### config.mk
export PLATFORM = asap7
export DESIGN_NAME = fifo_umbrales
export DESIGN_NICKNAME = d
export VERILOG_FILES = /design/src/rtl/fifo_umbrales.sv
export SDC_FILE = /design/constraint.sdc
export NUM_CORES = 1
export LEC_CHECK = 0
export BUFFER_PORTS_ARGS = -buffer_cell BUFx2_ASAP7_75t_R
export CORE_UTILIZATION = 56
export CORNER = WC
export CTS_BUF_LIST = BUFx2_ASAP7_75t_R BUFx4_ASAP7_75t_R BUFx8_ASAP7_75t_R
export DETAILED_ROUTE_END_ITERATION = 12
export GPL_TIMING_DRIVEN = 0
export PLACE_DENSITY = 0.8
export SYNTH_ARGS = -nofsm -noshare
export SYNTH_HDL_FRONTEND = slang
export SYNTH_SLANG_ARGS = --single-unit
### constraint.sdc
# times in ps, capacitances in fF
create_clock -name clk -period 445 [get_ports clk]
set_input_delay 89 -clock clk [delete_from_list [all_inputs] [get_ports clk]]
set_output_delay 89 -clock clk [all_outputs]
set_load 2 [all_outputs]
### src/rtl/fifo_umbrales.sv
// ---------------------------------------------------------------------------
// fifo_umbrales
//
// Threshold-aware synchronous FIFO. It buffers DATA_WIDTH-bit words in a
// 2^ADDR_WIDTH-deep register array and reports occupancy status against a
// low threshold (bajo) and a high threshold (alto) that are supplied live
// by the controlling state machine. Overflow and underflow requests are
// rejected without disturbing the stored data and latch a sticky error flag
// that only reset clears.
//
// Ports
//   clk           : single clock, all state changes on the rising edge
//   reset         : synchronous, active-high; overrides push/pop
//   push          : write request, data_in captured on the same edge
//   data_in       : write data
//   pop           : read request
//   bajo          : low threshold  (almost_empty = count <= bajo)
//   alto          : high threshold (almost_full  = count >= alto)
//   data_out      : registered read data, holds between pops
//   valid_out     : data_out carries a word popped on the previous edge
//   fifo_empty    : count == 0
//   fifo_full     : count == 2^ADDR_WIDTH
//   almost_empty  : count <= bajo
//   almost_full   : count >= alto
//   error_out     : sticky overflow/underflow indication
//   count         : current occupancy, 0 .. 2^ADDR_WIDTH
// ---------------------------------------------------------------------------
module fifo_umbrales #(
    parameter int DATA_WIDTH = 6,
    parameter int ADDR_WIDTH = 3
) (
    input  logic                  clk,
    input  logic                  reset,
    input  logic                  push,
    input  logic [DATA_WIDTH-1:0] data_in,
    input  logic                  pop,
    input  logic [ADDR_WIDTH-1:0] bajo,
    input  logic [ADDR_WIDTH-1:0] alto,
    output logic [DATA_WIDTH-1:0] data_out,
    output logic                  valid_out,
    output logic                  fifo_empty,
    output logic                  fifo_full,
    output logic                  almost_empty,
    output logic                  almost_full,
    output logic                  error_out,
    output logic [ADDR_WIDTH:0]   count
);

    localparam int DEPTH = 1 << ADDR_WIDTH;

    // Count is one bit wider than the pointers so that "full" (DEPTH) is
    // distinguishable from "empty" (0) without comparing pointers.
    localparam logic [ADDR_WIDTH:0]   CNT_ZERO = (ADDR_WIDTH+1)'(0);
    localparam logic [ADDR_WIDTH:0]   CNT_ONE  = (ADDR_WIDTH+1)'(1);
    localparam logic [ADDR_WIDTH:0]   CNT_FULL = (ADDR_WIDTH+1)'(DEPTH);
    localparam logic [ADDR_WIDTH-1:0] PTR_ZERO = ADDR_WIDTH'(0);
    localparam logic [ADDR_WIDTH-1:0] PTR_ONE  = ADDR_WIDTH'(1);
    localparam logic [DATA_WIDTH-1:0] DATA_ZERO = DATA_WIDTH'(0);

    // ------------------------------------------------------------------
    // State
    // ------------------------------------------------------------------
    logic [DATA_WIDTH-1:0] mem_r [DEPTH];
    logic [ADDR_WIDTH-1:0] wr_ptr_r;
    logic [ADDR_WIDTH-1:0] rd_ptr_r;
    logic [ADDR_WIDTH:0]   count_r;
    logic [DATA_WIDTH-1:0] data_out_r;
    logic                  valid_r;
    logic                  error_r;

    // ------------------------------------------------------------------
    // Combinational decode
    // ------------------------------------------------------------------
    logic                  empty_s;
    logic                  full_s;
    logic                  push_acc_s;
    logic                  pop_acc_s;
    logic                  overflow_s;
    logic                  underflow_s;
    logic [ADDR_WIDTH:0]   count_nxt_s;
    logic [ADDR_WIDTH-1:0] wr_ptr_nxt_s;
    logic [ADDR_WIDTH-1:0] rd_ptr_nxt_s;
    logic                  error_nxt_s;
    logic                  almost_empty_s;
    logic                  almost_full_s;

    // Occupancy status derived from the registered count.
    always_comb begin
        empty_s = (count_r == CNT_ZERO);
        full_s  = (count_r == CNT_FULL);
    end

    // Threshold compares use the live thresholds so a reprogrammed value
    // is reflected in the same cycle; no clamping is applied.
    always_comb begin
        almost_empty_s = (count_r <= {1'b0, bajo});
        almost_full_s  = (count_r >= {1'b0, alto});
    end

    // Request acceptance. A push into a full FIFO is still accepted when a
    // pop frees the oldest slot on the same edge: the write lands in the
    // slot being read, and the nonblocking read picks up the old word.
    // A pop from an empty FIFO is never accepted, even alongside a push,
    // because the pushed word is not readable until the next edge.
    always_comb begin
        push_acc_s  = push & (~full_s | pop);
        pop_acc_s   = pop & ~empty_s;
        overflow_s  = push & full_s & ~pop;
        underflow_s = pop & empty_s;
    end

    // Next-state for occupancy, pointers and the sticky error flag.
    always_comb begin
        count_nxt_s  = count_r;
        wr_ptr_nxt_s = wr_ptr_r;
        rd_ptr_nxt_s = rd_ptr_r;
        error_nxt_s  = error_r | overflow_s | underflow_s;

        case ({push_acc_s, pop_acc_s})
            2'b10:   count_nxt_s = count_r + CNT_ONE;
            2'b01:   count_nxt_s = count_r - CNT_ONE;
            default: count_nxt_s = count_r;
        endcase

        if (push_acc_s) begin
            wr_ptr_nxt_s = wr_ptr_r + PTR_ONE;
        end else begin
            wr_ptr_nxt_s = wr_ptr_r;
        end

        if (pop_acc_s) begin
            rd_ptr_nxt_s = rd_ptr_r + PTR_ONE;
        end else begin
            rd_ptr_nxt_s = rd_ptr_r;
        end
    end

    // Control state: pointers, occupancy and sticky error.
    always_ff @(posedge clk) begin
        if (reset) begin
            wr_ptr_r <= PTR_ZERO;
            rd_ptr_r <= PTR_ZERO;
            count_r  <= CNT_ZERO;
            error_r  <= 1'b0;
        end else begin
            wr_ptr_r <= wr_ptr_nxt_s;
            rd_ptr_r <= rd_ptr_nxt_s;
            count_r  <= count_nxt_s;
            error_r  <= error_nxt_s;
        end
    end

    // Storage array; contents are not reset, only the pointers are.
    always_ff @(posedge clk) begin
        if (!reset && push_acc_s) begin
            mem_r[wr_ptr_r] <= data_in;
        end
    end

    // Registered read port: data_out holds its value between pops while
    // valid_out marks the single cycle following each accepted pop.
    always_ff @(posedge clk) begin
        if (reset) begin
            data_out_r <= DATA_ZERO;
            valid_r    <= 1'b0;
        end else if (pop_acc_s) begin
            data_out_r <= mem_r[rd_ptr_r];
            valid_r    <= 1'b1;
        end else begin
            data_out_r <= data_out_r;
            valid_r    <= 1'b0;
        end
    end

    // ------------------------------------------------------------------
    // Outputs
    // ------------------------------------------------------------------
    assign data_out     = data_out_r;
    assign valid_out    = valid_r;
    assign fifo_empty   = empty_s;
    assign fifo_full    = full_s;
    assign almost_empty = almost_empty_s;
    assign almost_full  = almost_full_s;
    assign error_out    = error_r;
    assign count        = count_r;

endmodule

==> results.toml, run 1 <==
[timing]
worst_slew_pin_slew_ps = 97.63
grt_setup_unrepaired = "yes"
worst_slew_margin_rel_pct = 69.49
final.period_utilization_pct = 108.6
skew_ps = 9.724
setup-violations-final = 5
maxSlewViolCount = 0
timing.final.ws_setup_ps = -38.28
holdWs_ps = 49.81
hold_viol = 0
timing.setup.tns_ps = -99.36
fmax_mhz = 2069
period_minus_slack_ps = 483.3

[placement]
dpl.hpwl_um = 699.9
io_buffers = 31
dp_worst_slack_ps = -9.767
globalplace.congestion = 0.5425

[clock_tree]
ctsLongestPathBuffers = 2
cts-root-buf = "BUFx2_ASAP7_75t_R"
tritoncts_num_sinks = 66
tritoncts = "built"
clock_latency_ps = 98
register_clock_pin_slew_on_the_reported_worst_setup_and_hold_paths_ps = 58
cts-htree-levels = 3
number_of_buffers_added_by_the_clock_tree_synthesis_step = 9
cts_hold_buffers = 0

[synthesis]
mapped_area_um2 = 49.24
share_of_async_settable_or_async_resettable_flops_after_synthesis_pct = 0
syn_avg_cell_area_um2 = 0.1201
yosys.area_share.adder_pct = 1.214
netlist_instances = 410
synth_common_cells = "68 x INVx1_ASAP7_75t_R, 66 x DFFHQNx1_ASAP7_75t_R, 56 x AND3x1_ASAP7_75t_R"
simple_gate_share_of_the_synthesized_area_pct = 25.67
netlist_top_cells_area = "DFFHQNx1_ASAP7_75t_R 39%, AND3x1_ASAP7_75t_R 9.9%, AO21x1_ASAP7_75t_R 9.2%"
fraction_of_the_mapped_netlist_area_in_compound_gates_pct = 20.46
synth_xor_area_share_pct = 0.6515
synth_comb_area_leader = "simple AND/OR/NAND/NOR gates"
postSynthRegisterBits = 66
ys.flop_type = "DFFHQNx1_ASAP7_75t_R"
synth_cell_type_count = 34
post_syn_nets = 427
synthDominantCellAreaShare_pct = 39.09
synth-seq-area-share_pct = 39.09
synthesis.yosys.warnings = 1
synth.most_common_cell = "INVx1_ASAP7_75t_R"
synth_area_leader_cell = "DFFHQNx1_ASAP7_75t_R"

[cells_and_area]
syn2layout_area_growth_pct = 15.16
layout.core_utilization_pct = 66.12
fraction_of_final_layout_cells_with_drive_strength_greater_than_1_pct = 31.49
num-fill-cells = 459
diodes = 0
nets = 482

[run]
timing.max_cap.violations = 0

[drt]
postRouteWirelength_um = 957
wl_per_cell_um = 1.779
drcViolationCount = 0
wl_m3_um = 467
via_count = 3587
drtPass1Iterations = 4
antenna_left = 0
routed-wl-m4_um = 104
drt-initial-drc-count = 99
wl_m2_um = 366
routed_vias_inst = 6.667

[status]
run_status = "finished with violations"
failed_checks = "negative setup slack"

[setup_path]
critPathKind = "reg -> out"
nature_of_the_critical_path_startpoint = "register"
timing.critical_path.arrival_ps = 394
critPathCaptureType = "output pin"
critical_path_required_ps = 356
critical_path.max_fanout = 3

[die]
die_area_um2 = 129.4
floorplan.rows = 34
core_area_um2 = 85.76
die_height_um = 11.38
initial_utilization_pct = 57.41
x_dimension_of_the_die_um = 11.38
io_pins = 32

[global_routing]
grt_usage_pct = 9.430
global_route_wire_length_before_repair_um = 1508
via_count_of_the_first_global_routing_pass = 3175
gr-total-overflow = 0
grt_start_max_net_pins = 13

[pwr]
vdd.ir_drop.worst_v = 0.004169
p_leak_nw = 730.5
power_per_cell_area_nw_per_um2 = 9083

[hold_path]
worstHoldPathType = "in -> reg"
[critical path: stages, from the launching register on]
cell,delay [ps]
DFFHQNx1_ASAP7_75t_R,90
BUFx6f_ASAP7_75t_R,34
OA211x2_ASAP7_75t_R,48
AO21x1_ASAP7_75t_R,37
MAJx2_ASAP7_75t_R,44
NAND2x1_ASAP7_75t_R,16
BUFx3_ASAP7_75t_R,30
[path summary, 6_finish.rpt]
path | end | slack, ps | cells past startpoint | from
min reg2reg | mem_r[3][1] | 96 | 2 | mem_r[3][1]
max reg2reg | count[2] | -23 | 10 | count[0]
min | valid_out | 50 | 3 | reset
max | almost_full | -38 | 6 | count[1]
[timing repair]
item,4_1_cts,5_1_grt
setup endpoints to repair,3,50
pin swaps,2,3
cloned,0,0
gates resized for setup,9,16
setup buffers,5,9
[placed cells by master (no fill, tap or decap), drive strengths merged, types with 7 or more instances in the layout]
cell and n:
AND2 7, DFFHQN 66, NOR2 13, INV 75, AND3 56, AO21 52
OA211 29, AO32 7, NAND2 35, BUF 87, OR3 14
[metrics by stage]
stage | power [W] | std cells | area, um2
finish | 0.0005150 | 538 | 56.70
global route | 0.0005325 | 538 | 56.70
CTS | 0.0005011 | 530 | 55.52
detailed placement | 0.0004161 | 509 | 53.48
global placement | 0.0004136 | 509 | 53.48
floorplan | 0.0003803 | 410 | 49.24
[cell families (layout without fill, tap and decap cells)]
group / count (synthesis) / in the layout
xor gates and xnor gates: 2 / 2
AOI/OAI and AO/OA: 98 / 98
adders and majority gates: 4 / 4
and+or+nand+nor: 138 / 138
DFF: 66 / 66
buffers and inverters: 102 / 162
[power by group]
part,switching [W],internal [W],leakage (nW)
sequential,0.0000133,0.000181,179
clock,0.0000523,0.0000272,19.6
combinational,0.000109,0.000132,532
total,0.000174,0.000340,730
[flip-flops by register name (all words and copies together) (netlist names)]
name / cells
count: 4
mem_r: 48
valid_out: 1
error_out: 1
wr_ptr_r: 3
rd_ptr_r: 3
data_out: 6
[area by class of cell]
type | count | area (um2) | area share, %
inverter | 69 | 3.033 | 5.348
timing repair buffer | 45 | 3.820 | 6.737
clock buffer | 10 | 0.8311 | 1.466
sequential | 66 | 19.25 | 33.94
multi-input combinational | 242 | 23.69 | 41.78
tap | 68 | 1.983 | 3.497
clock inverter | 6 | 0.4957 | 0.8743
buffer | 32 | 3.601 | 6.351
[per-layer routing]
metal | track usage, % | vias up | part of all wire, %
M4 | 2.491 | 22 | 11
M6 | 0 | 0 | 0
M7 | 0 | - | 0
M3 | 18.57 | 183 | 49
M5 | 2.715 | 0 | 1.9
M2 | 22.22 | 1904 | 38
M1 | - | 1478 | -
Note: power is estimated with default switching activity, not from simulation.
==> run 2, diff against run 1 <==
--- a/config.mk
+++ b/config.mk
@@ -6,6 +6,7 @@
 export NUM_CORES = 1
 export LEC_CHECK = 0
 export BUFFER_PORTS_ARGS = -buffer_cell BUFx2_ASAP7_75t_R
+export CORE_ASPECT_RATIO = 0.75
 export CORE_UTILIZATION = 56
 export CORNER = WC
 export CTS_BUF_LIST = BUFx2_ASAP7_75t_R BUFx4_ASAP7_75t_R BUFx8_ASAP7_75t_R
==> run 2 against run 1 <==
Effect of this change:
- die area increased by 0.31%
- wire length up 1.7%
- the flow still finishes with violations (negative setup slack)
- critical endpoint unchanged
- largest cell class unchanged
- largest power group unchanged
- sequential power barely moved
==> results.toml, run 2 (synthesis results as in run 1) <==
[status]
run_status = "finished with violations"
failed_checks = "negative setup slack"

[clock_tree]
cts-htree-levels = 3
ctsLongestPathBuffers = 2
cts-root-buf = "BUFx4_ASAP7_75t_R"
tritoncts_num_sinks = 66
tritoncts = "built"
clock_latency_ps = 91
number_of_buffers_added_by_the_clock_tree_synthesis_step = 9
register_clock_pin_slew_on_the_reported_worst_setup_and_hold_paths_ps = 31

[global_routing]
global_route_wire_length_before_repair_um = 1559
grt_usage_pct = 9.593
gr-total-overflow = 0
via_count_of_the_first_global_routing_pass = 3227
grt_start_max_net_pins = 11

[timing]
fmax_mhz = 2071
period_minus_slack_ps = 482.9
maxSlewViolCount = 0
timing.final.ws_setup_ps = -37.93
skew_ps = 5.834
worst_slew_pin_slew_ps = 95.94
hold_viol = 0
final.period_utilization_pct = 108.5
grt_setup_unrepaired = "yes"
holdWs_ps = 63.36
setup-violations-final = 6
worst_slew_margin_rel_pct = 70.02
timing.setup.tns_ps = -105.5

[pwr]
p_leak_nw = 717.7
power_per_cell_area_nw_per_um2 = 9308
vdd.ir_drop.worst_v = 0.005052

[cells_and_area]
largest_register_ff_count = 48
commonest_non_fill_non_tap_cells_in_the_layout = "68 x INVx1_ASAP7_75t_R, 66 x DFFHQNx1_ASAP7_75t_R, 56 x AND3x1_ASAP7_75t_R, 52 x AO21x1_ASAP7_75t_R, 48 x BUFx2_ASAP7_75t_R"
nets = 479
layout.core_utilization_pct = 66.03
registers.top_by_ff_count = "mem_r"
num-fill-cells = 458
final-instance-count-excl-fill = 524
diodes = 0
layout.cells.most_common = "INVx1_ASAP7_75t_R"
syn2layout_area_growth_pct = 13.41
fraction_of_final_layout_cells_with_drive_strength_greater_than_1_pct = 30.69

[placement]
dpl.hpwl_um = 715
io_buffers = 31
placed_cells = 499
globalplace.congestion = 0.5592

[die]
x_dimension_of_the_die_um = 12.83
io_pins = 32
die_height_um = 10.12
floorplan.rows = 29
initial_utilization_pct = 58.22
die_area_um2 = 129.8
core_area_um2 = 84.56

[drt]
drt-initial-drc-count = 96
via_count = 3685
wl_m2_um = 382
wl_m3_um = 430
drcViolationCount = 0
wl_per_cell_um = 1.857
postRouteWirelength_um = 973
routed_vias_inst = 7.032
routed-wl-m4_um = 136
antenna_left = 0
drtPass1Iterations = 4

[setup_path]
timing.critical_path.arrival_ps = 394
nature_of_the_critical_path_startpoint = "register"
critical_path.max_fanout = 7
critical_path_required_ps = 356
critPathKind = "reg -> out"
critPathCaptureType = "output pin"

[hold_path]
worstHoldPathType = "in -> reg"

[run]
timing.max_cap.violations = 0
[run 2: cell count changes in the layout (fill, tap and decap cells not counted), moves of 3 or more]
cell and delta:
BUFx4_ASAP7_75t_R +9, BUFx2_ASAP7_75t_R -4, BUFx6f_ASAP7_75t_R -3, INVx2_ASAP7_75t_R +3
INVx3_ASAP7_75t_R -3
[run 2: worst max-delay path, stage by stage (launching register included)]
cell                  delay (ps)
DFFHQNx1_ASAP7_75t_R          84
BUFx6f_ASAP7_75t_R            37
OA211x2_ASAP7_75t_R           55
AO21x1_ASAP7_75t_R            36
MAJx2_ASAP7_75t_R             44
NAND2x1_ASAP7_75t_R           16
BUFx3_ASAP7_75t_R             30
[run 2: final timing paths]
| kind | startpoint | endpoint | slack (ps) | cells past startpoint |
|---|---|---|---|---|
| max | count[0] | almost_full | -38 | 6 |
| min | data_in[5] | mem_r[2][5] | 63 | 3 |
| max reg2reg | count[0] | count[2] | -27 | 10 |
| min reg2reg | mem_r[7][1] | mem_r[7][1] | 97 | 2 |
[run 2: timing repair]
item                                    in CTS  in global routing
endpoints found under the setup margin       3                  4
setup buffers                                4                  7
pin swaps                                    0                  5
hold buffers                                 0                  0
resized for setup                            4                 12
[run 2: metrics by stage]
stage | area (um2) | total power, W | setup WS [ps]
6_report | 55.84 | 0.0005198 | -37.93
5_1_grt | 55.84 | 0.0005350 | -51.03
4_1_cts | 55.16 | 0.0005086 | -41.93
3_5_place_dp | 53.19 | 0.0004176 | -13.99
3_3_place_gp | 53.19 | 0.0004157 | -8.853
2_1_floorplan | 49.24 | 0.0003803 | 3.547
[run 2: layout make-up]
class,count,area [um2],area share [%]
multi-input combinational,242,23.63,42.32
sequential,66,19.25,34.46
buffer,32,3.514,6.292
timing repair buffer,42,3.208,5.744
inverter,69,3.033,5.431
tap,58,1.691,3.029
clock buffer,12,1.341,2.402
clock inverter,3,0.1750,0.3133
[run 2: power breakdown]
group          total (W)  internal [W]  leakage, nW  switching [W]
registers       0.000195      0.000182          179      0.0000127
clock network  0.0000894     0.0000432         24.5      0.0000462
logic           0.000236      0.000125          514       0.000110
[run 2: routing by layer]
layer	vias to the layer above	track usage, %	share of wire [%]
M1	1471	-	-
M2	1918	23.73	39
M3	265	17.13	44
M4	31	3.507	14
M5	0	2.535	2.4
M6	0	0	0
M7	-	0	0
==> run 3, diff against run 2 <==
--- a/config.mk
+++ b/config.mk
@@ -7,12 +7,12 @@
 export LEC_CHECK = 0
 export BUFFER_PORTS_ARGS = -buffer_cell BUFx2_ASAP7_75t_R
 export CORE_ASPECT_RATIO = 0.75
-export CORE_UTILIZATION = 56
+export CORE_UTILIZATION = 55
 export CORNER = WC
 export CTS_BUF_LIST = BUFx2_ASAP7_75t_R BUFx4_ASAP7_75t_R BUFx8_ASAP7_75t_R
 export DETAILED_ROUTE_END_ITERATION = 12
 export GPL_TIMING_DRIVEN = 0
-export PLACE_DENSITY = 0.8
+export PLACE_DENSITY = 0.79
 export SYNTH_ARGS = -nofsm -noshare
 export SYNTH_HDL_FRONTEND = slang
 export SYNTH_SLANG_ARGS = --single-unit
==> run 3 against run 2 <==
Effect of this change:
- clock-buffer cell count grew 1
- final area up 0.31%
- power is 1.0% lower
- worst hold slack got worse by 1.2 ps
- sequential cell count unchanged
- via count down 2.3%
- clock power shrank 3.0%
- critical endpoint unchanged
- wire length shrank 1.5%
- the run still ends with negative setup slack unresolved
- sequential share of layout area decreased by 0.11 points
- first-iteration DRC count rose by 11%
- maximum frequency grew 0.28%
- largest cell class unchanged
==> results.toml, run 3 (synthesis results as in run 1) <==
[drt]
antenna_left = 0
routed_vias_inst = 6.848
drt-initial-drc-count = 107
via_count = 3602
drtPass1Iterations = 4
drcViolationCount = 0
wl_per_cell_um = 1.821
postRouteWirelength_um = 958

[clock_tree]
number_of_buffers_added_by_the_clock_tree_synthesis_step = 9
clock_latency_ps = 91
ctsLongestPathBuffers = 2
tritoncts = "built"
cts-root-buf = "BUFx4_ASAP7_75t_R"
register_clock_pin_slew_on_the_reported_worst_setup_and_hold_paths_ps = 31
tritoncts_num_sinks = 66
cts-htree-levels = 3

[setup_path]
timing.critical_path.from = "count[0]"
regToRegSetupSlack_ps = -15
worstPathCellList = "BUFx6f > OA211x2 > AO21x1 > MAJx2 > NAND2x1 > BUFx3"
nature_of_the_critical_path_startpoint = "register"
timing.critical_path.to = "almost_full"
critPathCaptureType = "output pin"
worstReg2RegStart = "count[0]"
slowest_stage_cell_crit_path = "DFFHQNx1_ASAP7_75t_R"
critical_path.max_fanout = 5
critPathKind = "reg -> out"
worst_r2r_endpoint = "count[2]"
slowest_delay_ps = 84
critical_path_required_ps = 356
timing.critical_path.arrival_ps = 393
worst_r2r_path_depth = 10

[cells_and_area]
registers.top_by_ff_count = "mem_r"
largest_register_ff_count = 48
diodes = 0
commonest_non_fill_non_tap_cells_in_the_layout = "68 x INVx1_ASAP7_75t_R, 66 x DFFHQNx1_ASAP7_75t_R, 56 x AND3x1_ASAP7_75t_R, 52 x AO21x1_ASAP7_75t_R, 46 x BUFx2_ASAP7_75t_R"
layout.core_utilization_pct = 63.71
multi_input_area_um2 = 23.81
syn2layout_area_growth_pct = 13.77
layout.cells.most_common = "INVx1_ASAP7_75t_R"
nets = 478
fraction_of_final_layout_cells_with_drive_strength_greater_than_1_pct = 31.12
num-fill-cells = 459
area_taken_by_flip_flops_and_latches_um2 = 19.25

[pwr]
vdd.ir_drop.worst_v = 0.005034
power.internal_w = 0.0003468
share_clk_of_total_power_pct = 16.9
p_leak_nw = 720.5
power_per_cell_area_nw_per_um2 = 9186
seq_power_share_pct = 37.9
p_sw_w = 0.0001670
power.share.combinational_pct = 45.2
swShare_pct = 32.46

[global_routing]
global_route_wire_length_before_repair_um = 1537
grt_start_max_net_pins = 11
grt_usage_pct = 9.375
via_count_of_the_first_global_routing_pass = 3237
gr-total-overflow = 0

[placement]
globalplace.congestion = 0.5587
dp_worst_slack_ps = -14.89
io_buffers = 31
dpl.hpwl_um = 709.4

[hold_path]
worstHoldPathType = "in -> reg"

[timing]
worst_slew_pin_slew_ps = 107.2
hold_viol = 0
period_minus_slack_ps = 481.6
worst_slew_margin_rel_pct = 66.50
final.period_utilization_pct = 108.2
maxSlewViolCount = 0
grt_setup_unrepaired = "yes"
skew_ps = 6.469
fmax_mhz = 2077
setup-violations-final = 7
timing.final.ws_setup_ps = -36.57

[die]
floorplan.rows = 30
x_dimension_of_the_die_um = 12.93
core_area_um2 = 87.92
die_height_um = 10.19
die_area_um2 = 131.8
initial_utilization_pct = 56.00
io_pins = 32

[run]
timing.max_cap.violations = 0

[status]
run_status = "finished with violations"
failed_checks = "negative setup slack"
==> run 3: per-stage QoR <==
step                      cells  instance area (um2)  TNS (ps)  total power (W)  hold WS (ps)
final                       526                56.02    -86.88        0.0005146         62.17
after global routing        526                56.02    -512.7        0.0005316         57.81
after CTS                   522                55.27    -101.4        0.0005073         61.34
after detailed placement    501                53.25    -14.89        0.0004175         96.65
after global placement      501                53.25    -9.522        0.0004157         96.37
after floorplan             410                49.24         0        0.0003803         94.63
==> run 3: worst min-delay path by stage <==
stage	startpoint	slack, ps	end	depth (start not counted)
after detailed placement	mem_r[3][4]	97	mem_r[3][4]	2
after floorplan	mem_r[1][0]	95	mem_r[1][0]	2
final	reset	62	valid_out	3
after global placement	mem_r[3][4]	96	mem_r[3][4]	2
after CTS	data_in[5]	61	mem_r[5][5]	3
after global routing	data_in[5]	58	mem_r[5][5]	3
==> run 3: worst max-delay path, delay by kind of cell (launching register included) <==
| family | cells | cell delay (ps) |
|---|---|---|
| buf+inv | 2 | 65 |
| fa+ha+maj | 1 | 44 |
| simple gates | 1 | 16 |
| flops | 1 | 84 |
| compound gates | 2 | 92 |
==> run 3: layer usage <==
metal	vias to the layer above	wire length [um]	global-route usage, %
M1	1470	-	-
M2	1848	375	23.35
M3	254	429	16.85
M4	28	130	3.609
M5	2	21	2.052
M6	0	1	0
M7	-	0	0
==> run 3: timing repair <==
| action | 4_1_cts | 5_1_grt |
|---|---|---|
| resized for setup | 4 | 16 |
| hold buffers | 0 | 0 |
| endpoints found under the setup margin | 3 | 4 |
| setup buffers | 5 | 5 |
| pin swaps | 3 | 7 |
==> run 3: layout make-up <==
class | instances | area share, %
flip-flops and latches | 66 | 34.36
clock buffers | 13 | 2.343
plain buffers | 32 | 6.273
repair buffers | 41 | 5.674
multi-input cells | 242 | 42.50
well taps | 60 | 3.123
clock inverters | 3 | 0.3123
inverters | 69 | 5.414
==> run 3: power by group through the flow <==
stage / clock network (W) / logic (W) / registers (W)
3_3_place_gp: 0 / 0.000216 / 0.000200
5_1_grt: 0.0000912 / 0.000244 / 0.000197
2_1_floorplan: 0 / 0.000181 / 0.000199
3_5_place_dp: 0 / 0.000217 / 0.000201
6_report: 0.0000867 / 0.000233 / 0.000195
4_1_cts: 0.0000872 / 0.000225 / 0.000195
